$ cat config.mk
export PLATFORM = asap7
export DESIGN_NAME = io_fifo_responder
export DESIGN_NICKNAME = d
export VERILOG_FILES = /design/src/rtl/io_fifo_pkg.sv /design/src/rtl/sync_fifo.sv /design/src/rtl/io_fifo_responder.sv
export SDC_FILE = /design/constraint.sdc
export NUM_CORES = 1
export LEC_CHECK = 0
export ABC_AREA = 1
export BUFFER_PORTS_ARGS = -buffer_cell BUFx2_ASAP7_75t_R
export CORE_ASPECT_RATIO = 0.8
export CORE_MARGIN = 1.5
export CORE_UTILIZATION = 35
export CORNER = TC
export DETAILED_ROUTE_END_ITERATION = 12
export MAX_ROUTING_LAYER = M5
export PLACE_DENSITY = 0.57
export SETUP_SLACK_MARGIN = 2.0
export SLEW_MARGIN = 40
export SYNTH_ARGS = -nofsm -noshare
export SYNTH_HDL_FRONTEND = slang
export SYNTH_SLANG_ARGS = --single-unit
$ cat constraint.sdc
# times in ps, capacitances in fF
create_clock -name clk -period 660 [get_ports clk]
set_input_delay 66 -clock clk [delete_from_list [all_inputs] [get_ports clk]]
set_output_delay 66 -clock clk [all_outputs]
set_load 10 [all_outputs]
$ cat src/rtl/io_fifo_pkg.sv
// Shared register map, STATUS/CTRL bit positions and status packing for the
// bus-to-stream FIFO responder.
package io_fifo_pkg;
  localparam int DEPTH_DEF = 4;

  localparam logic [1:0] REG_TX_DATA = 2'd0;
  localparam logic [1:0] REG_RX_DATA = 2'd1;
  localparam logic [1:0] REG_STATUS  = 2'd2;
  localparam logic [1:0] REG_CTRL    = 2'd3;

  localparam int ST_TX_FULL  = 0;
  localparam int ST_TX_EMPTY = 1;
  localparam int ST_RX_FULL  = 2;
  localparam int ST_RX_EMPTY = 3;
  localparam int ST_TX_OVF   = 4;
  localparam int ST_RX_UNF   = 5;
  localparam int ST_TX_CNT   = 8;
  localparam int ST_RX_CNT   = 16;

  localparam int CTRL_FLUSH  = 0;
  localparam int CTRL_IRQ_EN = 1;
  localparam int CTRL_CLR    = 2;

  typedef struct packed {
    logic       full;
    logic       empty;
    logic [4:0] count;
  } fifo_stat_t;

  function automatic logic [31:0] pack_status(fifo_stat_t tx, fifo_stat_t rx,
                                              logic ovf, logic unf);
    logic [31:0] s;
    s = '0;
    s[ST_TX_FULL]       = tx.full;
    s[ST_TX_EMPTY]      = tx.empty;
    s[ST_RX_FULL]       = rx.full;
    s[ST_RX_EMPTY]      = rx.empty;
    s[ST_TX_OVF]        = ovf;
    s[ST_RX_UNF]        = unf;
    s[ST_TX_CNT +: 5]   = tx.count;
    s[ST_RX_CNT +: 5]   = rx.count;
    return s;
  endfunction
endpackage

$ cat src/rtl/sync_fifo.sv
// Single-clock FIFO with flush; push when full and pop when empty are ignored.
module sync_fifo #(
  parameter  int DEPTH = 4,
  parameter  int W     = 32,
  localparam int AW    = $clog2(DEPTH),
  localparam int CW    = AW + 1
) (
  input  logic          clk,
  input  logic          rst,
  input  logic          push,
  input  logic          pop,
  input  logic          flush,
  input  logic [W-1:0]  wdata,
  output logic [W-1:0]  rdata,
  output logic          full,
  output logic          empty,
  output logic [CW-1:0] count
);
  logic [W-1:0]  mem [DEPTH];
  logic [AW-1:0] wr_ptr, rd_ptr;
  logic          do_push, do_pop;

  assign full    = (count == CW'(DEPTH));
  assign empty   = (count == '0);
  assign do_push = push & ~full;
  assign do_pop  = pop & ~empty;
  assign rdata   = mem[rd_ptr];

  // Power-of-two depth lets the pointers wrap naturally.
  always_ff @(posedge clk or negedge rst) begin
    if (!rst) begin
      wr_ptr <= '0;
      rd_ptr <= '0;
      count  <= '0;
    end else if (flush) begin
      wr_ptr <= '0;
      rd_ptr <= '0;
      count  <= '0;
    end else begin
      if (do_push) wr_ptr <= wr_ptr + AW'(1);
      if (do_pop)  rd_ptr <= rd_ptr + AW'(1);
      case ({do_push, do_pop})
        2'b10:   count <= count + CW'(1);
        2'b01:   count <= count - CW'(1);
        default: ;
      endcase
    end
  end

  always_ff @(posedge clk) begin
    if (do_push && !flush) mem[wr_ptr] <= wdata;
  end
endmodule

$ cat src/rtl/io_fifo_responder.sv
// Memory-mapped responder bridging a 32-bit register bus to TX/RX streams
// through two FIFOs, with sticky error flags and a registered interrupt.
module io_fifo_responder
  import io_fifo_pkg::*;
#(
  parameter int DEPTH = DEPTH_DEF
) (
  input  logic        clk,
  input  logic        rst,
  input  logic [31:0] addr,
  input  logic        cs,
  input  logic        wr_rd,
  input  logic [31:0] data_bus_write,
  output logic [31:0] data_bus_read,
  output logic [31:0] tx_data,
  output logic        tx_valid,
  input  logic        tx_ready,
  input  logic [31:0] rx_data,
  input  logic        rx_valid,
  output logic        rx_ready,
  output logic        irq
);
  localparam int CW = $clog2(DEPTH) + 1;

  logic [1:0]    sel;
  logic          tx_wr, rx_rd, ctrl_wr, flush;
  logic          tx_full, tx_empty, rx_full, rx_empty;
  logic [CW-1:0] tx_count, rx_count;
  logic [31:0]   rx_head;
  logic          tx_ovf, rx_unf, irq_en;
  fifo_stat_t    tx_st, rx_st;
  logic          unused_addr;

  assign sel         = addr[3:2];
  assign unused_addr = ^{addr[31:4], addr[1:0]};

  assign tx_wr   = cs &  wr_rd & (sel == REG_TX_DATA);
  assign rx_rd   = cs & ~wr_rd & (sel == REG_RX_DATA);
  assign ctrl_wr = cs &  wr_rd & (sel == REG_CTRL);
  assign flush   = ctrl_wr & data_bus_write[CTRL_FLUSH];

  assign tx_valid = ~tx_empty;
  // Held low in reset even though the cleared FIFO would report not-full.
  assign rx_ready = rst & ~rx_full;

  sync_fifo #(.DEPTH(DEPTH), .W(32)) u_tx_fifo (
    .clk   (clk),
    .rst   (rst),
    .push  (tx_wr),
    .pop   (tx_valid & tx_ready),
    .flush (flush),
    .wdata (data_bus_write),
    .rdata (tx_data),
    .full  (tx_full),
    .empty (tx_empty),
    .count (tx_count)
  );

  sync_fifo #(.DEPTH(DEPTH), .W(32)) u_rx_fifo (
    .clk   (clk),
    .rst   (rst),
    .push  (rx_valid & rx_ready),
    .pop   (rx_rd),
    .flush (flush),
    .wdata (rx_data),
    .rdata (rx_head),
    .full  (rx_full),
    .empty (rx_empty),
    .count (rx_count)
  );

  // Error flags sample full/empty before any same-cycle stream traffic.
  always_ff @(posedge clk or negedge rst) begin
    if (!rst) begin
      tx_ovf <= 1'b0;
      rx_unf <= 1'b0;
      irq_en <= 1'b0;
      irq    <= 1'b0;
    end else begin
      irq <= irq_en & (~rx_empty | tx_ovf | rx_unf);
      if (ctrl_wr) begin
        irq_en <= data_bus_write[CTRL_IRQ_EN];
        if (data_bus_write[CTRL_CLR]) begin
          tx_ovf <= 1'b0;
          rx_unf <= 1'b0;
        end
      end
      if (tx_wr && tx_full)  tx_ovf <= 1'b1;
      if (rx_rd && rx_empty) rx_unf <= 1'b1;
    end
  end

  assign tx_st = '{full: tx_full, empty: tx_empty, count: 5'(tx_count)};
  assign rx_st = '{full: rx_full, empty: rx_empty, count: 5'(rx_count)};

  always_comb begin
    data_bus_read = '0;
    if (rst && cs && !wr_rd) begin
      case (sel)
        REG_RX_DATA: data_bus_read = rx_empty ? '0 : rx_head;
        REG_STATUS:  data_bus_read = pack_status(tx_st, rx_st, tx_ovf, rx_unf);
        REG_CTRL:    data_bus_read = {30'b0, irq_en, 1'b0};
        default:     data_bus_read = '0;
      endcase
    end
  end
endmodule

$ cat asap7_excerpts/config.mk
# Excerpt of asap7/config.mk
# The design's config.mk overrides what is set with ?=.
export DONT_USE_CELLS          = *x1p*_ASAP7* *xp*_ASAP7*
export DONT_USE_CELLS          += SDF* ICG*
export IO_PLACER_H             ?= M4
export IO_PLACER_V             ?= M5
export MIN_ROUTING_LAYER       ?= M2
export MIN_CLK_ROUTING_LAYER   ?= M4
export MAX_ROUTING_LAYER       ?= M7
$ cat asap7_excerpts/tech.lef
# Excerpt of asap7/lef/asap7_tech_1x_201209.lef
LAYER M2
  TYPE ROUTING ;
  DIRECTION HORIZONTAL ;
  WIDTH 0.018 ;
  PITCH 0.045 0.036 ;
END M2
LAYER M3
  TYPE ROUTING ;
  DIRECTION VERTICAL ;
  PITCH 0.036 ;
  WIDTH 0.018 ;
END M3
LAYER M4
  TYPE ROUTING ;
  DIRECTION HORIZONTAL ;
  PITCH 0.048 ;
  WIDTH 0.024 ;
END M4
LAYER M5
  TYPE ROUTING ;
  DIRECTION VERTICAL ;
  PITCH 0.048 ;
  WIDTH 0.024 ;
END M5
LAYER M6
  TYPE ROUTING ;
  DIRECTION HORIZONTAL ;
  PITCH 0.064 ;
  WIDTH 0.032 ;
END M6
LAYER M7
  TYPE ROUTING ;
  DIRECTION VERTICAL ;
  PITCH 0.064 ;
  WIDTH 0.032 ;
  TYPE ROUTING ;
  DIRECTION VERTICAL ;
END M7
# Excerpt of asap7/lef/asap7sc7p5t_28_R_1x_220121a.lef
SITE asap7sc7p5t
  CLASS CORE ;
  SIZE 0.054 BY 0.270 ;
END asap7sc7p5t
$ cat asap7_excerpts/setRC.tcl
# Excerpt of asap7/setRC.tcl
# kohm/um and fF/um, for estimates until the routed wires are extracted.
set_layer_rc -layer M2 -resistance 4.62311E-02 -capacitance 1.84542E-01
set_layer_rc -layer M3 -resistance 3.63251E-02 -capacitance 1.53955E-01
set_layer_rc -layer M4 -resistance 2.03083E-02 -capacitance 1.89434E-01
set_layer_rc -layer M5 -resistance 1.93005E-02 -capacitance 1.71593E-01
set_layer_rc -layer M6 -resistance 1.18619E-02 -capacitance 1.76146E-01
set_layer_rc -layer M7 -resistance 1.25311E-02 -capacitance 1.47030E-01
set_wire_rc -signal -resistance 3.23151E-02 -capacitance 1.73323E-01
set_wire_rc -clock -resistance 5.13971E-02 -capacitance 1.44549E-01
$ cat asap7_excerpts/cells.lib
/* Excerpt of the cell library that the flow read, with its values unchanged. Cells: for some kinds
   of gate, the type with the most instances after synthesis of the first run. It also covers part
   of the worst setup path after layout of the first run. Delay tables are given for some arcs of
   that path, cut to the rows and columns near its slews and loads. All files have the units and
   conditions of the first. Everything else is left out. */
/* asap7/lib/NLDM/asap7sc7p5t_AO_RVT_TT_nldm_211120.lib.gz */
library (asap7sc7p5t_AO_RVT_TT_nldm_211120) {
  delay_model : table_lookup;
  capacitive_load_unit (1,ff);
  leakage_power_unit : "1pW";
  time_unit : "1ps";
  voltage_unit : "1V";
  nom_temperature : 25;
  nom_voltage : 0.7;
  operating_conditions (PVT_0P7V_25C) {
    process : 1;
    temperature : 25;
    voltage : 0.7;
  }
  cell (AO21x1_ASAP7_75t_R) {
    area : 0.08748;
    leakage_power () {
      value : 121.333;
    }
    pin (Y) {
      direction : output;
      function : "(A1 * A2) + (B)";
    }
    pin (A1) {
      direction : input;
      capacitance : 0.556025;
    }
    pin (A2) {
      direction : input;
      capacitance : 0.57002;
    }
    pin (B) {
      direction : input;
      capacitance : 0.570737;
    }
  }
}
/* asap7/lib/NLDM/asap7sc7p5t_INVBUF_RVT_TT_nldm_220122.lib.gz */
library (asap7sc7p5t_INVBUF_RVT_TT_nldm_211120) {
  lu_table_template (delay_template_7x7_x1) {
    variable_1 : input_net_transition;
    variable_2 : total_output_net_capacitance;
  }
  cell (INVx1_ASAP7_75t_R) {
    area : 0.04374;
    leakage_power () {
      value : 51.1588;
    }
    pin (Y) {
      direction : output;
      function : "!A";
      timing () {
        related_pin : "A";
        timing_sense : negative_unate;
        timing_type : combinational;
        cell_fall (delay_template_7x7_x1) {
          index_1 ("5, 10");
          index_2 ("2.88, 5.76, 11.52, 23.04");
          values ( \
            "13.0781, 22.4237, 41.1426, 78.379", \
            "14.8368, 24.1492, 42.761, 80.0613" \
          );
        }
      }
    }
    pin (A) {
      direction : input;
      capacitance : 0.619928;
    }
  }
}
/* asap7/lib/NLDM/asap7sc7p5t_OA_RVT_TT_nldm_211120.lib.gz */
library (asap7sc7p5t_OA_RVT_TT_nldm_211120) {
  cell (OAI21x1_ASAP7_75t_R) {
    area : 0.11664;
    leakage_power () {
      value : 140.085;
    }
    pin (Y) {
      direction : output;
      function : "(!A1 * !A2) + (!B)";
    }
    pin (A1) {
      direction : input;
      capacitance : 1.1124;
    }
    pin (A2) {
      direction : input;
      capacitance : 0.952497;
    }
    pin (B) {
      direction : input;
      capacitance : 1.25069;
    }
  }
}
/* asap7/lib/NLDM/asap7sc7p5t_SEQ_RVT_TT_nldm_220123.lib */
library (asap7sc7p5t_SEQ_RVT_TT_nldm_220123) {
  lu_table_template (delay_template_7x7) {
    variable_1 : input_net_transition;
    variable_2 : total_output_net_capacitance;
  }
  cell (DFFASRHQNx1_ASAP7_75t_R) {
    area : 0.37908;
    pin (QN) {
      direction : output;
      function : "IQN";
      timing () {
        related_pin : "CLK";
        timing_sense : non_unate;
        timing_type : rising_edge;
        cell_fall (delay_template_7x7) {
          index_1 ("5, 10, 20, 40");
          index_2 ("1.44, 2.88, 5.76");
          values ( \
            "58.133, 67.2161, 80.6453", \
            "59.8579, 68.9454, 82.3745", \
            "63.2169, 72.3062, 85.7377", \
            "68.8819, 77.9739, 91.4094" \
          );
        }
      }
    }
    pin (CLK) {
      direction : input;
      capacitance : 0.462899;
    }
    pin (D) {
      direction : input;
      capacitance : 0.561679;
    }
    pin (RESETN) {
      direction : input;
      capacitance : 0.73979;
    }
    pin (SETN) {
      direction : input;
      capacitance : 1.07945;
    }
    ff (IQN,IQNN) {
      clear : "!SETN";
      clocked_on : "CLK";
      next_state : "!D";
      preset : "!RESETN";
    }
  }
  cell (DFFHQNx1_ASAP7_75t_R) {
    area : 0.2916;
    leakage_power () {
      value : 229.737;
    }
    pin (QN) {
      direction : output;
      function : "IQN";
    }
    pin (CLK) {
      direction : input;
      capacitance : 0.474736;
    }
    pin (D) {
      direction : input;
      capacitance : 0.558822;
    }
    ff (IQN,IQNN) {
      clocked_on : "CLK";
      next_state : "!D";
    }
  }
}
/* asap7/lib/NLDM/asap7sc7p5t_SIMPLE_RVT_TT_nldm_211120.lib.gz */
library (asap7sc7p5t_SIMPLE_RVT_TT_nldm_211120) {
  lu_table_template (delay_template_7x7_x1) {
    variable_1 : input_net_transition;
    variable_2 : total_output_net_capacitance;
  }
  cell (AND2x2_ASAP7_75t_R) {
    area : 0.08748;
    pin (Y) {
      direction : output;
      function : "(A * B)";
      timing () {
        related_pin : "B";
        timing_sense : positive_unate;
        timing_type : combinational;
        cell_rise (delay_template_7x7_x1) {
          index_1 ("20, 40");
          index_2 ("1.44, 2.88, 5.76");
          values ( \
            "24.0901, 27.6689, 33.958", \
            "29.1856, 32.8519, 39.2134" \
          );
        }
      }
    }
    pin (A) {
      direction : input;
      capacitance : 0.483326;
    }
    pin (B) {
      direction : input;
      capacitance : 0.526322;
    }
  }
  cell (NAND2x1_ASAP7_75t_R) {
    area : 0.08748;
    leakage_power () {
      value : 91.2355;
    }
    pin (Y) {
      direction : output;
      function : "(!A) + (!B)";
      timing () {
        related_pin : "A";
        timing_sense : negative_unate;
        timing_type : combinational;
        cell_rise (delay_template_7x7_x1) {
          index_1 ("40, 80, 160");
          index_2 ("2.88, 5.76, 11.52");
          values ( \
            "32.1452, 43.7216, 66.2966", \
            "43.9521, 58.3469, 81.6269", \
            "60.5689, 80.4883, 110.823" \
          );
        }
      }
    }
    pin (A) {
      direction : input;
      capacitance : 0.990183;
    }
    pin (B) {
      direction : input;
      capacitance : 0.990331;
    }
  }
  cell (NOR2x1_ASAP7_75t_R) {
    area : 0.08748;
    pin (Y) {
      direction : output;
      function : "(!A * !B)";
      timing () {
        related_pin : "B";
        timing_sense : negative_unate;
        timing_type : combinational;
        cell_fall (delay_template_7x7_x1) {
          index_1 ("40, 80, 160");
          index_2 ("2.88, 5.76");
          values ( \
            "26.2043, 36.3938", \
            "35.1044, 48.7026", \
            "47.2917, 66.0905" \
          );
        }
      }
    }
    pin (A) {
      direction : input;
      capacitance : 1.00136;
    }
    pin (B) {
      direction : input;
      capacitance : 1.01718;
    }
  }
}
### Use of the excerpt's cells after synthesis of the first run

Cells by type:

| cell type | count | area of all instances (um^2) |
|---|---|---|
| AO21x1 | 335 | 29.306 |
| DFFHQNx1 | 256 | 74.650 |
| OAI21x1 | 207 | 24.144 |
| INVx1 | 127 | 5.555 |
| NAND2x1 | 117 | 10.235 |
| NOR2x1 | 83 | 7.261 |
| DFFASRHQNx1 | 18 | 6.823 |
| AND2x2 | 6 | 0.525 |
| other types (21) | 314 | 32.572 |
| total | 1,463 | 191.071 |

### Worst setup path after layout of the first run, arc by arc

Loads are pin plus wire capacitance. Wire resistance can move a delay away from a plain table lookup.

| start of the path | value |
|---|---|
| kind | register to output |
| launch clock arrival | 87.0 ps |

Arcs:

| cell type | arc | transitions | wire delay to the input (ps) | input transition (ps) | fanout | load capacitance (fF) | cell delay (ps) |
|---|---|---|---|---|---|---|---|
| DFFASRHQNx1 | CLK->QN | rise->fall | 0.0 | 17.3 | 5 | 5.67 | 84.1 |
| NAND2x1 | A->Y | fall->rise | 0.4 | 57.5 | 3 | 3.24 | 38.7 |
| NOR2x1 | B->Y | rise->fall | 0.5 | 44.7 | 4 | 4.05 | 31.3 |
| NOR2x1 | B->Y | fall->rise | 0.4 | 40.0 | 2 | 1.48 | 20.6 |
| AND2x2 | B->Y | rise->rise | 0.1 | 25.2 | 1 | 0.65 | 23.4 |
| INVx1 | A->Y | rise->fall | 0.0 | 8.7 | 10 | 10.53 | 37.8 |
| BUFx3 | A->Y | fall->fall | 1.0 | 78.7 | 14 | 19.03 | 54.9 |
| AO21x1 | B->Y | fall->fall | 4.5 | 55.5 | 1 | 2.06 | 36.7 |
| OAI21x1 | B->Y | fall->rise | 0.3 | 20.1 | 1 | 1.61 | 12.6 |
| BUFx2 | A->Y | rise->rise | 0.3 | 34.9 | 1 | 10.26 | 44.0 |

| at the end point | value |
|---|---|
| data arrival time | 480.2 ps |
| data required time | 594.0 ps |
| path slack | 113.8 ps |

==> results of run 1 <==
==> synth_stat cells <==
master | count | area, µm²
AO22x1 | 1 | 0.131
NAND2x1 | 117 | 10.2
NOR3x1 | 3 | 0.481
OAI21x1 | 207 | 24.1
INVx3 | 1 | 0.0729
INVx2 | 1 | 0.0583
AOI21x1 | 90 | 10.5
BUFx12f | 2 | 0.525
DFFASRHQNx1 | 18 | 6.82
BUFx6f | 8 | 1.17
NOR2x2 | 3 | 0.437
BUFx3 | 27 | 2.36
AND4x2 | 1 | 0.117
INVx1 | 127 | 5.55
XNOR2x2 | 1 | 0.160
AO32x1 | 1 | 0.117
TIEHIx1 | 1 | 0.0437
NAND3x1 | 4 | 0.642
AO21x1 | 335 | 29.3
XOR2x2 | 3 | 0.481
OR3x1 | 12 | 1.05
BUFx4f | 13 | 1.52
NOR2x1 | 83 | 7.26
NAND2x2 | 3 | 0.437
OA21x2 | 71 | 7.25
AND3x1 | 5 | 0.437
BUFx2 | 63 | 4.59
AND2x2 | 6 | 0.525
DFFHQNx1 | 256 | 74.6
==> sequential cells by signal, indices dropped and copies added (netlist names) <==
register / cells
u_rx_fifo.wr_ptr: 2
u_tx_fifo.rd_ptr: 2
rx_unf: 1
u_rx_fifo.rd_ptr: 2
u_tx_fifo.mem: 128
u_tx_fifo.wr_ptr: 2
u_rx_fifo.count: 3
u_tx_fifo.count: 3
irq_en: 1
tx_ovf: 1
u_rx_fifo.mem: 128
irq: 1
==> layout by cell type, fill, tap and decap left out, drive strengths merged <==
cell / n
DFFASRHQN: 18
NAND2: 120
BUF: 205
DFFHQN: 256
AND3: 5
TIEHI: 18
AO22: 1
XOR2: 3
AND2: 6
XNOR2: 1
NOR2: 86
CKINVDC: 1
AOI21: 90
OAI21: 207
AND4: 1
AO32: 1
NOR3: 3
INV: 135
OR3: 12
OA21: 71
NAND3: 4
AO21: 335
==> power by group through the flow <==
| stage | Combinational, mW | Sequential (mW) | Clock (mW) |
|---|---|---|---|
| after global placement | 1.22 | 1.09 | 0 |
| after floorplan | 1.11 | 1.07 | 0 |
| after detailed placement | 1.23 | 1.09 | 0 |
| after CTS | 1.24 | 1.07 | 0.393 |
| final | 1.25 | 1.07 | 0.387 |
| after global routing | 1.31 | 1.08 | 0.407 |
==> how the worst max path moves through the flow <==
stage / startpoint / end / slack, ps / cells past startpoint
after CTS: u_rx_fifo.count[0] / data_bus_read[18] / 112 / 9
final: u_rx_fifo.count[0] / data_bus_read[18] / 114 / 9
after global routing: u_rx_fifo.count[0] / data_bus_read[18] / 94 / 9
after global placement: rst / data_bus_read[18] / 192 / 9
after detailed placement: rst / data_bus_read[18] / 192 / 9
after floorplan: u_rx_fifo.count[2] / data_bus_read[2] / 306 / 8
==> logic make-up (layout without fill, tap and decap cells) <==
group,after synthesis,after routing,share of synthesized area
XOR/XNOR,4,4,0.00336
AND/OR/NAND/NOR,237,237,0.113
flip-flops,274,274,0.426
other,1,18,0.000229
AO/OA/AOI/OAI,705,705,0.374
buffers and inverters,242,341,0.0829
==> stage by stage <==
step,hold slack [ps],cells,instance area (µm²),power (mW),utilization
after CTS,0.356,1764,208,2.70,0.389
after floorplan,44.8,1480,192,2.17,-
after detailed placement,52.1,1724,200,2.32,0.375
final,3.47,1770,210,2.70,0.392
after global routing,0.948,1770,210,2.80,0.392
after global placement,51.6,1720,200,2.31,0.373
==> layer usage <==
| layer | vias up | wire (µm) | global-route usage |
|---|---|---|---|
| M7 | - | 0 | - |
| M2 | 7221 | 1890 | 0.182 |
| M4 | 120 | 277 | 0.0153 |
| M3 | 496 | 1890 | 0.137 |
| M5 | 0 | 192 | 0.0197 |
| M1 | 5081 | - | - |
| M6 | 0 | 0 | - |
==> cell type report <==
class	instances	area, µm²
Tie cell	18	0.787
Tap cell	191	5.57
Fill cell	2612	325
Sequential cell	274	81.5
Multi-Input combinational cell	946	93.7
Inverter	129	5.73
Clock buffer	23	5.98
Timing Repair Buffer	182	15.6
Clock inverter	7	1.06
==> critical path: cells and delay by family, from the launching register on <==
| family | cells | cell delay (ps) |
|---|---|---|
| buf+inv | 3 | 137 |
| simple gates | 4 | 114 |
| flops | 1 | 84 |
| compound gates | 2 | 49 |
==> metrics.md, run 1 <==
| Metric | Value |
|---|---|
| Detail Route Antenna Nets | 0 |
| Crit Path Category | flip-flop to primary output |
| IO Count | 169 |
| Vias in the first global route | 11,897 |
| Die Width | 29.1 µm |
| Mapped cell area | 191 µm² |
| GPL Wtd Cong | 0.589 |
| Post_cts resized | 0 |
| Grt ovf | 0 |
| Hold_sp | data_bus_write[21] |
| Status | finished clean |
| Crit end category | primary output |
| Comb power frac | 0.462 |
| Cells on worst reg2reg path | 8 |
| Row cnt | 76 |
| Syn Area/Cell | 0.131 µm² |
| Worst skew pair latency | 88 ps |
| Synth unique cells | 29 |
| Worst R2R End | u_rx_fifo.mem[2][23] |
| Clock power share | 0.143 |
| Final setup skew | 8.29 ps |
| Core region area | 535 µm² |
| Final Hold Fails | 0 |
| Fin crit share | 0.828 |
| CTS tree | built |
| Clk slew on worst S/H paths | 17 ps |
| Initial Utilization | 0.357 |
| WL/cell | 2.40 µm |
| Critical Path AT | 480 ps |
| Worst rel slew slack | 0.421 |
| Die Area | 696 µm² |
| Ant diodes | 0 |
| Layout cell share with drive strength beyond 1 | 0.193 |
| Flop pwr share | 0.395 |
| Num CTS Buffers | 17 |
| DRC violations left | 0 |
| Post-CTS Hold Buffers | 10 |
| NetSw | 1.07 mW |
| TNS Setup | 0 ps |
| Final #Nets | 1,670 |
| Synth Warn # | 1 |
| Global-route wire length before repair | 6540 µm |
| DRT Wirelength | 4240 µm |
| Vias/cell | 7.30 |
| First-iteration detailed-routing DRC count | 208 |
| Crit path max fanout | 14 |
| Setup violators final | 0 |
| DRT Pass-1 Iters | 4 |
| Postcts setup bufs | 0 |
| Critical Path Max Stage Delay | 84 ps |
| Int Pwr | 1.63 mW |
| RSZ-0062 raised after global routing | false |
| Post-Synthesis Cells | 1,463 |
| Reg-to-reg setup timing slack | 235 ps |
| Fin crit period | 546 ps |
| Crit-path cells | NAND2x1 -> NOR2x1 -> NOR2x1 -> AND2x2 -> INVx1 -> BUFx3 -> AO21x1 -> OAI21x1 -> BUFx2 |
| Worst Setup Start Kind | flip-flop |
| Worst hold path cell count | 3 |
| Worst VDD drop | 4.39 mV |
| Worst hold path type | input pin to flip-flop |
| Pleak | 170 nW |
| Required time worst endpoint | 594 ps |
| Hold path endpoint | u_tx_fifo.mem[2][21] |
| Seq/Total Area, Yosys | 0.426 |
| CTS Root Cell | BUFx8 |
| Min setup slack post-route | 114 ps |
| FF-to-FF Start | u_rx_fifo.count[0] |
| Count of pins over their slew limit | 0 |
| Area grow syn2layout | 9.87% |
| Most frequent CP cell | NOR2x1 |
| Flip-flop and latch count after synthesis | 274 |
| Sw frac | 0.396 |
| Maximum clock insertion buffer count | 3 |
| Htree depth | 1 |
| Number of clock sinks | 274 |
| Fmax achieved | 1830 MHz |
| Post-detail-place hpwl | 2690 µm |
| Setup WS pre-CTS | 192 ps |
| Via count | 12,918 |
| Crit-path slowest cell | DFFASRHQNx1 |
| Die Y | 23.9 µm |
| Pwr dens | 12,900 nW/µm² |
| IO buf count | 138 |
| Max-cap check violation count | 0 |
| GRT Util Overall | 0.0944 |
| Pin slew with the least headroom to its limit | 185 ps |
| Largest net degree at the start of global routing | 67 |
Note: power is estimated with default switching activity, not from simulation.
==> run 2, diff against run 1 <==
==> constraint.sdc (replaced) <==
# times in ps, capacitances in fF
create_clock -name clk -period 570 [get_ports clk]
set_input_delay 57 -clock clk [delete_from_list [all_inputs] [get_ports clk]]
set_output_delay 57 -clock clk [all_outputs]
set_load 10 [all_outputs]
==> run 2 against run 1 <==
Sequential power up 15%. Worst setup slack worse by 33 ps. Non-clock buffer count up 25.
==> metrics.md, run 2 (same netlist as run 1, synthesis figures left out) <==
| Metric | Value |
|---|---|
| Ant diodes | 0 |
| Die Y | 23.9 µm |
| Final setup skew | 8.26 ps |
| Initial Utilization | 0.357 |
| Hold path endpoint | u_rx_fifo.mem[3][14] |
| DRC violations left | 0 |
| Worst R2R End | u_tx_fifo.mem[3][16] |
| GPL Wtd Cong | 0.584 |
| Die Width | 29.1 µm |
| Pleak | 170 nW |
| CTS tree | built |
| IO Count | 169 |
| Worst hold path type | input pin to flip-flop |
| Worst Setup Start Kind | flip-flop |
| TNS Setup | 0 ps |
| Number of clock sinks | 274 |
| Core region area | 535 µm² |
| Grt ovf | 0 |
| Final #Nets | 1,695 |
| Reg-to-reg setup timing slack | 164 ps |
| First-iteration detailed-routing DRC count | 219 |
| Setup WS pre-CTS | 163 ps |
| Hold_sp | rx_data[14] |
| Status | finished clean |
| Largest net degree at the start of global routing | 67 |
| Post-detail-place hpwl | 2690 µm |
| Setup violators final | 0 |
| Fmax achieved | 2050 MHz |
| Post_cts resized | 0 |
| Commonest cells after routing, fill and taps aside | 335 x AO21x1, 256 x DFFHQNx1, 207 x OAI21x1 |
| Pwr dens | 14,700 nW/µm² |
| Max-cap check violation count | 0 |
| Top Registers | u_rx_fifo.mem: 128 flops, u_tx_fifo.mem: 128 flops |
| DRT Pass-1 Iters | 6 |
| Crit end category | primary output |
| Worst VDD drop | 4.68 mV |
| Vias/cell | 7.23 |
| Pin slew with the least headroom to its limit | 215 ps |
| Required time worst endpoint | 513 ps |
| Crit path max fanout | 30 |
| Fin crit share | 0.858 |
| Row cnt | 76 |
| Htree depth | 1 |
| Sequential cell area | 81.5 µm² |
| Num CTS Buffers | 17 |
| Fin crit period | 489 ps |
| Clk slew on worst S/H paths | 15 ps |
| Worst skew pair latency | 86 ps |
| Critical Path AT | 432 ps |
| Most common cell after layout, fill and taps aside | AO21x1 |
| DRT Wirelength | 4250 µm |
| Final Hold Fails | 0 |
| FF-to-FF Start | u_tx_fifo.count[0] |
| Layout cell share with drive strength beyond 1 | 0.205 |
| CTS Root Cell | BUFx8 |
| Cells on worst reg2reg path | 9 |
| Maximum clock insertion buffer count | 3 |
| Global-route wire length before repair | 6560 µm |
| Die Area | 696 µm² |
| Count of pins over their slew limit | 0 |
| Fill count | 2,606 |
| Via count | 12,964 |
| Detail Route Antenna Nets | 0 |
| Area grow syn2layout | 10.2% |
| GRT Util Overall | 0.0946 |
| WL/cell | 2.37 µm |
| Crit Path Category | flip-flop to primary output |
| Worst rel slew slack | 0.327 |
| RSZ-0062 raised after global routing | false |
| Worst hold path cell count | 3 |
| Area of the multi-input gates | 93.7 µm² |
| IO buf count | 138 |
| Fin util | 0.394 |
| Min setup slack post-route | 81.0 ps |
| Vias in the first global route | 12,046 |
run 2: worst max-delay path by stage:
stage | start | to | slack, ps | cells past startpoint
2_1_floorplan | u_rx_fifo.count[2] | data_bus_read[2] | 225 | 8
6_report | u_rx_fifo.count[2] | data_bus_read[17] | 81 | 9
5_1_grt | u_rx_fifo.count[2] | data_bus_read[17] | 65 | 9
4_1_cts | u_rx_fifo.count[2] | data_bus_read[10] | 77 | 9
3_3_place_gp | addr[3] | u_rx_fifo.mem[1][7] | 164 | 7
3_5_place_dp | addr[3] | u_rx_fifo.mem[1][4] | 163 | 7
run 2: power by group:
part	switching [mW]	internal [mW]	total, mW
Clock	0.199	0.222	0.421
Sequential	0.173	1.06	1.23
Combinational	0.847	0.601	1.45
run 2: final cells by class:
| class | instances | share of cell area |
|---|---|---|
| sequential | 274 | 0.387 |
| tap | 191 | 0.0264 |
| inverter | 129 | 0.0273 |
| clock inverter | 1 | 0.000485 |
| tie | 18 | 0.00374 |
| timing repair buffer | 207 | 0.0811 |
| multi-input combinational | 946 | 0.445 |
| clock buffer | 26 | 0.0291 |
run 2: through the flow:
step | area (µm²) | total power [mW] | instances | hold slack (ps)
after detailed placement | 200 | 2.69 | 1723 | 52.1
after global placement | 200 | 2.68 | 1723 | 51.6
after CTS | 209 | 3.11 | 1785 | 0.217
final | 211 | 3.10 | 1792 | 4.31
after floorplan | 192 | 2.52 | 1480 | 35.8
after global routing | 211 | 3.22 | 1792 | 0.240
run 2: routing by layer:
| metal | global-route usage | up-vias | share of wire | wire length [µm] |
|---|---|---|---|---|
| M4 | 0.0161 | 125 | 0.066 | 282 |
| M3 | 0.141 | 529 | 0.46 | 1940 |
| M6 | - | 0 | 0 | 0 |
| M2 | 0.180 | 7182 | 0.44 | 1870 |
| M1 | - | 5128 | - | - |
| M5 | 0.0166 | 0 | 0.039 | 166 |
| M7 | - | - | 0 | 0 |
run 2: what timing repair did:
action                                 in CTS  in global routing
hold buffers                               35                  1
setup buffers                               0                  0
endpoints found under the hold margin     137                  1
run 2: worst max-delay path: stages (launching register included):
cell	delay (ps)
DFFASRHQNx1	85
INVx1	39
NOR2x1	35
NOR2x1	20
AND2x2	23
INVx1	9
BUFx6f	30
AO21x1	38
OAI21x1	9
BUFx2	42
